==> config.mk <==
export PLATFORM = asap7
export DESIGN_NAME = serial_add_arbiter
export DESIGN_NICKNAME = d
export VERILOG_FILES = /design/src/rtl/serial_add_arbiter.sv
export SDC_FILE = /design/constraint.sdc
export NUM_CORES = 1
export LEC_CHECK = 0
export BUFFER_PORTS_ARGS = -buffer_cell BUFx3_ASAP7_75t_R
export CAP_MARGIN = 30
export CORE_MARGIN = 1
export CORE_UTILIZATION = 56
export CORNER = WC
export CTS_BUF_LIST = BUFx4_ASAP7_75t_R BUFx8_ASAP7_75t_R BUFx16f_ASAP7_75t_R
export DETAILED_ROUTE_END_ITERATION = 7
export GPL_TIMING_DRIVEN = 0
export PLACE_DENSITY_LB_ADDON = 0.2
export SLEW_MARGIN = 20
export SYNTH_ARGS = -nofsm -noshare
export SYNTH_HDL_FRONTEND = slang
export SYNTH_SLANG_ARGS = --single-unit
==> constraint.sdc <==
# times in ps, capacitances in fF
create_clock -name clk -period 1200 [get_ports clk]
set_input_delay 60 -clock clk [delete_from_list [all_inputs] [get_ports clk]]
set_output_delay 60 -clock clk [all_outputs]
set_load 0.5 [all_outputs]
==> src/rtl/serial_add_arbiter.sv <==
// Round-robin front end for one shared bit-serial adder.
// Grants one requester per operation and returns its tagged sum.
module serial_add_arbiter #(
   parameter int NREQ    = 4,
   parameter int W       = 8,
   parameter int ADD_LAT = 10
) (
   input  logic              clk,
   input  logic              rst,
   input  logic [NREQ-1:0]   req,
   input  logic [NREQ*W-1:0] req_a,
   input  logic [NREQ*W-1:0] req_b,
   output logic [NREQ-1:0]   gnt,
   output logic              rsp_valid,
   output logic [1:0]        rsp_id,
   output logic [W-1:0]      rsp_sum,
   output logic              busy,
   output logic              add_en,
   output logic [W-1:0]      add_a,
   output logic [W-1:0]      add_b,
   input  logic [W-1:0]      add_out
);

   localparam int CW = $clog2(ADD_LAT) + 1;
   localparam logic [CW-1:0] LAST = CW'(ADD_LAT - 1);
   localparam logic [1:0] TOP = 2'(NREQ - 1);
   localparam logic [NREQ-1:0] ONE = NREQ'(1);

   typedef enum logic [1:0] {IDLE, ISSUE, WAIT, RESP} state_t;

   state_t        state;
   logic [1:0]    rr_ptr;
   logic [1:0]    cur_id;
   logic [CW-1:0] wait_cnt;

   logic          found;
   logic [1:0]    win;
   logic [1:0]    idx;

   // First set request at or above rr_ptr, wrapping at NREQ-1.
   always_comb begin
      found = 1'b0;
      win   = rr_ptr;
      idx   = 2'd0;
      for (int k = 0; k < NREQ; k++) begin
         idx = 2'((int'(rr_ptr) + k) % NREQ);
         if (!found && req[idx]) begin
            found = 1'b1;
            win   = idx;
         end
      end
   end

   always_ff @(posedge clk or posedge rst) begin
      if (rst) begin
         state     <= IDLE;
         rr_ptr    <= '0;
         cur_id    <= '0;
         wait_cnt  <= '0;
         gnt       <= '0;
         rsp_valid <= 1'b0;
         rsp_id    <= '0;
         rsp_sum   <= '0;
         busy      <= 1'b0;
         add_en    <= 1'b0;
         add_a     <= '0;
         add_b     <= '0;
      end else begin
         unique case (state)
            IDLE: begin
               if (found) begin
                  add_a  <= req_a[win*W +: W];
                  add_b  <= req_b[win*W +: W];
                  cur_id <= win;
                  gnt    <= ONE << win;
                  add_en <= 1'b1;
                  busy   <= 1'b1;
                  state  <= ISSUE;
               end
            end
            ISSUE: begin
               gnt      <= '0;
               add_en   <= 1'b0;
               wait_cnt <= '0;
               state    <= WAIT;
            end
            WAIT: begin
               // Terminal count lands on the edge ending cycle E+ADD_LAT.
               if (wait_cnt == LAST) begin
                  rsp_sum   <= add_out;
                  rsp_id    <= cur_id;
                  rsp_valid <= 1'b1;
                  state     <= RESP;
               end else begin
                  wait_cnt <= wait_cnt + 1'b1;
               end
            end
            RESP: begin
               rsp_valid <= 1'b0;
               busy      <= 1'b0;
               rr_ptr    <= (cur_id == TOP) ? 2'd0 : cur_id + 2'd1;
               state     <= IDLE;
            end
            default: state <= IDLE;
         endcase
      end
   end

endmodule

==> results.json, run 1 <==
{
  "io_buffer_count": 109,
  "syn_area_per_cell_sq_um": 0.143,
  "rows": 32,
  "grt_max_degree": 26,
  "tightest_slew_ps": 169,
  "num-fill-cells": 375,
  "cts_tree": "done",
  "grtUsageTotal_pct": 10.6,
  "crit_fanout": 10,
  "post-dp-hpwl_um": 774,
  "dr.pass1.iters": 4,
  "register_area_sq_um": 16.7,
  "via_per_inst": 6.81,
  "vdd_drop_max_mv": 1.23,
  "via_count": 3615,
  "p_per_area_mw_per_mm2": 3780,
  "clkTransAtPathRegs_ps": 41,
  "drc": 0,
  "yosys-top-cells-area": "DFFASRHQNx1, OA21x2, AO221x1, AO31x2, INVx1",
  "critPathKind": "register to register",
  "dpl.cell_count": 514,
  "drt_wl_total_um": 1000,
  "ys_seq_area_share_pct": 39.2,
  "stdcell_count": 531,
  "setup_tns_ps": 0,
  "grt_first_pass_wirelength_um": 1560,
  "critPathMaxStageDelay_ps": 131,
  "multi_input_area_sq_um": 21.3,
  "worst_setup_path_start_kind": "register",
  "drv_cap": 0,
  "overflow": 0,
  "synth_top_area_cell": "DFFASRHQNx1",
  "min_path_type": "input port to asynchronous set/reset pin",
  "cts_root_buf": "BUFx4",
  "synth.top_cell.area_share_pct": 39.2,
  "syn_inst": 297,
  "cp_data_required_time_ps": 1258,
  "gp_congestion": 0.559,
  "initialDrtViolationCount": 153,
  "hold_violations": 0,
  "syn_to_final_growth_pct": 35.4,
  "timing.slew.headroom_pct": 47.2,
  "yosys_warnings": 1,
  "clock_latency_ps": 84,
  "start_util_pct": 56.7,
  "insertedDiodeCount": 0,
  "synth.distinct_cells": 33,
  "fin_hold_ws_ps": 14.0,
  "status": "finished, final reports clean",
  "p_leak_uw": 0.563,
  "dieArea_sq_um": 115,
  "crit_path_top_delay_cell": "DFFASRHQNx1",
  "drv_slew": 0,
  "crit_family": "simple AND/OR/NAND/NOR gates",
  "finalClockSkew_ps": 5.98,
  "synth_area_sq_um": 42.6,
  "fmax_mhz": 2090,
  "avgRoutedWirePerCell_um": 1.89,
  "fin_nets": 544,
  "layout_worst_path_cycle_share_pct": 39.8,
  "crit_chain": "INVx1, AND5x1, NAND3x1, BUFx2, OA21x2",
  "die_x_um": 10.7,
  "min_period_ps": 478,
  "cts_max_level": 2,
  "die_h_um": 10.7,
  "cp.arrival_ps": 537,
  "ys_ff_latch": 44,
  "cts_buffers": 5,
  "crit_path_end_kind": "register",
  "finalSetupViolations": 0,
  "fp.coreArea_sq_um": 75.1,
  "ant_nets": 0,
  "ios": 111,
  "rsz0062_at_grt": "false",
  "cts_setup_buffers": 0,
  "grt_pass1_vias": 3424,
  "cp.buffers_inverters": 2,
  "drive_gt1_share_pct": 49.5,
  "cts_max_path_buffers": 2,
  "clock_sinks": 44
}
-- synth_stat cells (all sizes together) --
cell / count
INV: 46
DFFASRHQN: 44
OA21: 43
AO221: 33
BUF: 30
NOR2: 19
AO31: 16
NAND2: 16
AO21: 11
AO32: 6
AOI21: 5
AND3: 4
OR3: 4
OR4: 3
AND4: 2
OA211: 2
OAI21: 2
OR2: 2
AND2: 1
AND5: 1
AO22: 1
AOI22: 1
NAND3: 1
OAI22: 1
OR5: 1
TIEHI: 1
XOR2: 1
-- worst paths after layout --
kind	from	to	slack (ps)	cells after the start
max reg2reg	wait_cnt[0]$_DFFE_PP0P_	rsp_sum[5]$_DFFE_PP0P_	722	5
min	rst	add_b[6]$_DFFE_PP0P_	14	3
max	wait_cnt[0]$_DFFE_PP0P_	rsp_sum[5]$_DFFE_PP0P_	722	5
min in group clk	add_out[7]	rsp_sum[7]$_DFFE_PP0P_	28	3
max in group asynchronous	rst	wait_cnt[0]$_DFFE_PP0P_	1085	4
min reg2reg	rsp_id[0]$_DFFE_PP0P_	rsp_id[0]$_DFFE_PP0P_	84	1
-- state kept, by name, summed over array words and instances (netlist names) --
name       flops
add_a          8
add_b          8
add_en         1
busy           1
cur_id         2
gnt            4
rr_ptr         2
rsp_id         2
rsp_sum        8
rsp_valid      1
state          2
wait_cnt       5
-- timing repair --
item	CTS	global route
endpoints found under the hold margin	19	8
gates resized for setup	0	0
hold buffers	1	8
-- through the flow --
stage                     utilization, %  cell area [sq um]  total power [uW]  setup WS [ps]
after global routing                76.8               57.7               226            707
after CTS                           76.0               57.1               217            725
after floorplan                        -               44.5               164            773
final                               76.8               57.7               218            722
after detailed placement            74.9               56.2               198            730
after global placement              74.4               55.9               196            737
-- worst register-to-register path, stage delays in order, from the launching register on --
cell and delay (ps):
DFFASRHQNx1 131, INVx1 33, AND5x1 58, NAND3x1 100, BUFx2 86, OA21x2 47
-- cells in the final DEF, fill, tap and decap left out, drive strengths merged --
| cell | instances |
|---|---|
| BUF | 154 |
| INV | 49 |
| DFFASRHQN | 44 |
| TIEHI | 44 |
| OA21 | 43 |
| AO221 | 33 |
| NOR2 | 19 |
| NAND2 | 16 |
| AO31 | 16 |
| AO21 | 11 |
| AO32 | 6 |
| AOI21 | 5 |
| AND3 | 4 |
| OR3 | 4 |
| OR4 | 3 |
| OR2 | 2 |
| AND4 | 2 |
| OA211 | 2 |
| OAI21 | 2 |
| AND5 | 1 |
| NAND3 | 1 |
| AND2 | 1 |
| AOI22 | 1 |
| AO22 | 1 |
| OAI22 | 1 |
| OR5 | 1 |
| XOR2 | 1 |
-- final cells by class --
| cell class | count | share of cell area, % |
|---|---|---|
| Timing Repair Buffer | 119 | 18.2 |
| Buffer | 30 | 4.50 |
| Tie cell | 44 | 3.34 |
| Tap cell | 64 | 3.24 |
| Clock buffer | 5 | 0.885 |
| Inverter | 46 | 3.56 |
| Clock inverter | 3 | 0.480 |
| Sequential cell | 44 | 28.9 |
| Multi-Input combinational cell | 176 | 36.9 |
-- power by group --
group	internal [uW]	total, uW	switching (uW)	leakage (uW)
clock network	7.06	19.2	12.1	0.0128
logic	70.9	132	61.1	0.446
registers	55.0	66.2	11.1	0.104
total	133	218	84.3	0.563
-- kinds of logic (layout without fill, tap and decap cells) --
logic type | count (synthesis) | after routing | synth area share [%]
simple gates | 54 | 54 | 11.6
compound gates | 121 | 121 | 37.9
buf+inv | 76 | 203 | 10.8
flops | 44 | 44 | 39.2
other cells | 1 | 44 | 0.103
xor+xnor | 1 | 1 | 0.376
-- layer usage --
layer	track usage [%]	vias up	wire [um]
M1	-	1352	-
M5	3.90	0	77
M2	23.6	1841	309
M4	3.97	72	151
M3	20.8	350	463
M6	0	0	0
M7	0	-	0
Power figures use the tool's default switching activity.
==> inputs of run 2 (changes only) <==
--- a/config.mk
+++ b/config.mk
@@ -5,10 +5,11 @@
 export SDC_FILE = /design/constraint.sdc
 export NUM_CORES = 1
 export LEC_CHECK = 0
+export ABC_AREA = 1
 export BUFFER_PORTS_ARGS = -buffer_cell BUFx3_ASAP7_75t_R
 export CAP_MARGIN = 30
 export CORE_MARGIN = 1
-export CORE_UTILIZATION = 56
+export CORE_UTILIZATION = 54
 export CORNER = WC
 export CTS_BUF_LIST = BUFx4_ASAP7_75t_R BUFx8_ASAP7_75t_R BUFx16f_ASAP7_75t_R
 export DETAILED_ROUTE_END_ITERATION = 7
==> constraint.sdc (replaced) <==
# times in ps, capacitances in fF
create_clock -name clk -period 450 [get_ports clk]
set_input_delay 22.5 -clock clk [delete_from_list [all_inputs] [get_ports clk]]
set_output_delay 22.5 -clock clk [all_outputs]
set_load 0.5 [all_outputs]
==> results.json, run 2 <==
{
  "status": "complete, but fails checks",
  "violations": "negative setup slack",
  "grt_first_pass_wirelength_um": 2200,
  "synth.top_cell.area_share_pct": 32.4,
  "synth_most_common_cell": "INVx1",
  "worst_setup_path_start_kind": "register",
  "drive_gt1_share_pct": 43.5,
  "ios": 111,
  "reg.largest.list": "add_a: 8 flops, add_b: 8 flops, rsp_sum: 8 flops",
  "synthTopCellsByCount": "INVx1, OAI21x1, NAND2x1, DFFASRHQNx1, NOR2x1",
  "cp.arrival_ps": 617,
  "synth_compound_area_share_pct": 24.0,
  "initialDrtViolationCount": 55,
  "start_util_pct": 56.1,
  "fin_util_pct": 84.1,
  "critPathKind": "register to register",
  "dr.pass1.iters": 4,
  "synth_comb_area_leader": "simple AND/OR/NAND/NOR gates",
  "drc": 0,
  "fmax_mhz": 1790,
  "dieArea_sq_um": 139,
  "drv_cap": 0,
  "overflow": 0,
  "fp.coreArea_sq_um": 91.9,
  "synth_xor_area_share_pct": 1.56,
  "rsz0062_at_grt": "true",
  "finalClockSkew_ps": 6.16,
  "die_h_um": 11.8,
  "cts_max_path_buffers": 2,
  "tightest_slew_ps": 102,
  "synth_ff_type": "DFFASRHQNx1",
  "avgRoutedWirePerCell_um": 1.84,
  "min_path_type": "input port to register",
  "layout_commonest_cell": "BUFx3",
  "io_buffer_count": 110,
  "gp_congestion": 0.544,
  "cts_max_level": 2,
  "via_count": 4678,
  "yosys-top-cells-area": "DFFASRHQNx1, OAI21x1, NAND2x1, NAND3x1, INVx1",
  "via_per_inst": 6.27,
  "crit_path_end_kind": "register",
  "timing.slew.headroom_pct": 68.0,
  "hold_violations": 0,
  "ys_seq_area_share_pct": 32.4,
  "rows": 35,
  "syn_inst": 395,
  "grtUsageTotal_pct": 12.3,
  "drv_slew": 0,
  "crit_fanout": 7,
  "synth_simple_gate_area_share_pct": 31.0,
  "async_reset_ff_share_pct": 100,
  "synthAdderAreaFrac_pct": 0,
  "finalSetupViolations": 25,
  "drt_wl_total_um": 1370,
  "worst_slack_ps": -110,
  "post-dp-hpwl_um": 900,
  "syn_area_per_cell_sq_um": 0.131,
  "grt_max_degree": 25,
  "cp_data_required_time_ps": 507,
  "cts_tree": "done",
  "grt_pass1_vias": 4593,
  "setup_tns_ps": -2475,
  "synth_top_area_cell": "DFFASRHQNx1",
  "synth_area_sq_um": 51.6,
  "ant_nets": 0,
  "yosys_warnings": 1,
  "layout_worst_path_cycle_share_pct": 124,
  "synth.distinct_cells": 33,
  "cts_buffers": 5,
  "syn_to_final_growth_pct": 49.9,
  "insertedDiodeCount": 0,
  "fin_nets": 753,
  "cts_root_buf": "BUFx4",
  "clock_sinks": 44,
  "clkTransAtPathRegs_ps": 42,
  "clock_latency_ps": 84,
  "layout_common_cells": "BUFx3, BUFx2, INVx1, OAI21x1, NAND2x1",
  "ys_ff_latch": 44,
  "min_period_ps": 560,
  "die_x_um": 11.8
}
## run 2: cell types whose count changed after synthesis, sizes merged, moves of 18 or more
cell,delta
AO221,-33
NAND2,+35
INV,+19
OAI21,+54
NAND3,+18
OA21,-40
## run 2: layout make-up
cell class	instances	area [sq um]
Sequential cell	44	16.7
Timing Repair Buffer	229	19.6
Clock buffer	5	0.510
Buffer	24	3.65
Fill cell	382	14.6
Tap cell	70	2.04
Clock inverter	3	0.277
Inverter	65	3.15
Multi-Input combinational cell	262	29.4
Tie cell	44	1.92
## run 2: per-layer routing
metal | GRT usage, % | routed length [um] | vias to the layer above
M3 | 26.8 | 724 | 345
M7 | 0 | 0 | -
M5 | 3.36 | 51 | 0
M1 | - | - | 1789
M6 | 0 | 0 | 0
M2 | 25.0 | 436 | 2487
M4 | 4.38 | 162 | 57
## run 2: final timing paths
| kind | startpoint | to | slack [ps] | cells after the start |
|---|---|---|---|---|
| worst max-delay path | rr_ptr[0]$_DFFE_PP0P_ | add_b[0]$_DFFE_PP0P_ | -110 | 13 |
| worst min-delay path | req_a[2] | add_a[2]$_DFFE_PP0P_ | 0.2 | 5 |
| worst max register to register | rr_ptr[0]$_DFFE_PP0P_ | add_b[0]$_DFFE_PP0P_ | -110 | 13 |
| worst min register to register | gnt[0]$_DFFE_PP0P_ | gnt[0]$_DFFE_PP0P_ | 82 | 1 |
| max in group asynchronous | rst | state[0]$_DFFE_PP0P_ | 346 | 5 |
| min in group asynchronous | rst | add_b[1]$_DFFE_PP0P_ | 3 | 4 |
## run 2: cell families after synthesis
family                    count (synthesis)
other                                     1
AOI/OAI and AO/OA                       110
DFF                                      44
xor gates and xnor gates                  5
buffers and inverters                    89
and+or+nand+nor                         146
## run 2: what timing repair did
action / in CTS / in global routing
hold buffers: 76 / 0
endpoints found under the hold margin: 44 / 0
pin swaps: 13 / 11
gates resized for setup: 31 / 13
cloned: 5 / 1
setup buffers: 26 / 11
endpoints found under the setup margin: 25 / 27
## run 2: critical path, stage by stage (launching register included)
cell and delay, ps:
DFFASRHQNx1 101, BUFx6f 42, XOR2x2 61, OAI21x1 29, NAND2x2 37, NOR2x2 31, NAND3x2 44, BUFx3 39
AOI21x1 17, BUFx10 43, INVx11 17, BUFx12f 27, OAI21x1 17, OAI21x1 20
## run 2: per-stage QoR
step	instances	hold slack (ps)	setup slack (ps)	instance area (sq um)
2_1_floorplan	438	33.1	-103	53.8
3_3_place_gp	618	57.0	-143	65.4
3_5_place_dp	619	51.5	-148	65.8
4_1_cts	734	0.209	-98.4	75.8
5_1_grt	746	2.60	-129	77.3
6_report	746	0.197	-110	77.3
Power of run 2 is not shown: default switching activity piles up to over one toggle a cycle in this logic, so the estimate is an artifact.
==> inputs of run 3 (changes only) <==
--- a/config.mk
+++ b/config.mk
@@ -14,8 +14,7 @@
 export CTS_BUF_LIST = BUFx4_ASAP7_75t_R BUFx8_ASAP7_75t_R BUFx16f_ASAP7_75t_R
 export DETAILED_ROUTE_END_ITERATION = 7
 export GPL_TIMING_DRIVEN = 0
-export PLACE_DENSITY_LB_ADDON = 0.2
-export SLEW_MARGIN = 20
+export PLACE_DENSITY = 0.82
 export SYNTH_ARGS = -nofsm -noshare
 export SYNTH_HDL_FRONTEND = slang
 export SYNTH_SLANG_ARGS = --single-unit
==> results.json, run 3 (synthesized netlist as in run 2, its figures left out) <==
{
  "status": "complete, but fails checks",
  "violations": "negative setup slack",
  "drive_gt1_share_pct": 45.3,
  "crit_chain": "BUFx6f, XOR2x2, OAI21x1, NAND2x2, NOR2x2, NAND2x1, OAI21x1, NAND2x1, AOI21x1, BUFx10, INVx11, BUFx12f, OAI21x1, AOI21x1",
  "drt_wl_total_um": 1670,
  "layout_common_cells": "BUFx3, BUFx2, INVx1, OAI21x1, NAND2x1",
  "crit_fanout": 7,
  "reg.largest.list": "add_a: 8 flops, add_b: 8 flops, rsp_sum: 8 flops",
  "post-dp-hpwl_um": 902,
  "initialDrtViolationCount": 73,
  "grtUsageTotal_pct": 13.4,
  "die_x_um": 11.8,
  "reg2reg_depth": 14,
  "cts_tree": "done",
  "grt_max_degree": 18,
  "syn_to_final_growth_pct": 52.9,
  "insertedDiodeCount": 0,
  "r2r_slack_ps": -111,
  "via_per_inst": 6.66,
  "die_h_um": 11.8,
  "critPathKind": "register to register",
  "fp.coreArea_sq_um": 91.9,
  "rsz0062_at_grt": "true",
  "min_period_ps": 561,
  "dieArea_sq_um": 139,
  "ios": 111,
  "num-fill-cells": 312,
  "start_util_pct": 56.1,
  "drv_cap": 0,
  "clock_latency_ps": 85,
  "rr_startpoint": "rr_ptr[0]$_DFFE_PP0P_",
  "register_area_sq_um": 16.7,
  "overflow": 0,
  "drv_slew": 0,
  "cts_buffers": 5,
  "cts_max_path_buffers": 2,
  "grt_first_pass_wirelength_um": 2370,
  "setup_tns_ps": -2182,
  "grt_pass1_vias": 4915,
  "fmax_mhz": 1780,
  "worst_slack_ps": -111,
  "fin_nets": 759,
  "layout_commonest_cell": "BUFx3",
  "gp_congestion": 0.554,
  "clock_sinks": 44,
  "multi_input_area_sq_um": 30.2,
  "clkTransAtPathRegs_ps": 47,
  "layout_worst_path_cycle_share_pct": 125,
  "io_buffer_count": 110,
  "cts_root_buf": "BUFx4",
  "hold_violations": 0,
  "via_count": 5007,
  "min_path_type": "input port to asynchronous set/reset pin",
  "dr.pass1.iters": 4,
  "worst_setup_path_start_kind": "register",
  "avgRoutedWirePerCell_um": 2.22,
  "cts_max_level": 2,
  "tightest_slew_ps": 120,
  "crit_path_end_kind": "register",
  "ant_nets": 0,
  "finalSetupViolations": 25,
  "rows": 35,
  "timing.slew.headroom_pct": 62.5,
  "critPathMaxStageDelay_ps": 99,
  "cp.arrival_ps": 616,
  "drc": 0,
  "crit_top_cell": "OAI21x1",
  "cp_data_required_time_ps": 504,
  "regToRegEndpoint": "add_b[7]$_DFFE_PP0P_",
  "crit_path_top_delay_cell": "DFFASRHQNx1",
  "finalClockSkew_ps": 6.59
}
## run 3: cell count changes in the layout (fill, tap and decap cells not counted), sizes merged
cell,previous run,this run
INV,68,69
BUF,258,263
## run 3: final cells by class
type	count	share of cell area (%)
plain buffers	24	4.51
inverters	65	3.96
repair buffers	234	25.9
multi-input cells	262	38.3
well taps	70	2.59
clock buffers	5	0.647
repair inverters	1	0.111
flip-flops and latches	44	21.2
tie cells	44	2.44
clock inverters	3	0.351
## run 3: critical path, delay by kind of cell (launching register included)
kind	cells	cell delay, ps
buffers and inverters	4	133
and+or+nand+nor	4	118
AOI/OAI and AO/OA	5	115
DFF	1	99
xor gates and xnor gates	1	61
## run 3: how the worst max path moves through the flow
stage / slack (ps) / from / cells after the start / end
after floorplan: -103 / rr_ptr[1]$_DFFE_PP0P_ / 11 / add_a[0]$_DFFE_PP0P_
after CTS: -89 / rr_ptr[0]$_DFFE_PP0P_ / 14 / add_b[3]$_DFFE_PP0P_
after global placement: -144 / rr_ptr[1]$_DFFE_PP0P_ / 11 / add_a[0]$_DFFE_PP0P_
after global routing: -136 / rr_ptr[0]$_DFFE_PP0P_ / 14 / add_b[7]$_DFFE_PP0P_
after detailed placement: -149 / rr_ptr[0]$_DFFE_PP0P_ / 12 / add_a[0]$_DFFE_PP0P_
final: -111 / rr_ptr[0]$_DFFE_PP0P_ / 14 / add_b[7]$_DFFE_PP0P_
## run 3: repair_timing
| item | 4_1_cts | 5_1_grt |
|---|---|---|
| setup buffers | 30 | 4 |
| gates cloned | 8 | 1 |
| hold buffers | 81 | 0 |
| endpoints found under the hold margin | 39 | 0 |
| gates resized for setup | 53 | 12 |
| endpoints found under the setup margin | 25 | 28 |
| pin swaps | 23 | 22 |
## run 3: per-stage QoR
stage | hold WS [ps] | utilization [%] | std cells | instance area (sq um) | setup WS, ps
floorplan | 33.1 | - | 438 | 53.8 | -103
global placement | 57.1 | 71.2 | 618 | 65.4 | -144
detailed placement | 55.6 | 71.7 | 620 | 65.8 | -149
CTS | 0.932 | 84.8 | 747 | 77.9 | -89.1
global route | 7.90 | 85.8 | 752 | 78.8 | -136
finish | 7.13 | 85.8 | 752 | 78.8 | -111
## run 3: metal layers
layer | vias up | global-route usage, % | routed length, um
M1 | 1800 | - | -
M3 | 447 | 30.6 | 876
M4 | 101 | 4.91 | 208
M6 | 4 | 0 | 1
M2 | 2651 | 25.6 | 470
M5 | 4 | 3.90 | 103
M7 | - | 0 | 7
Power of run 3 is left out for the same reason.
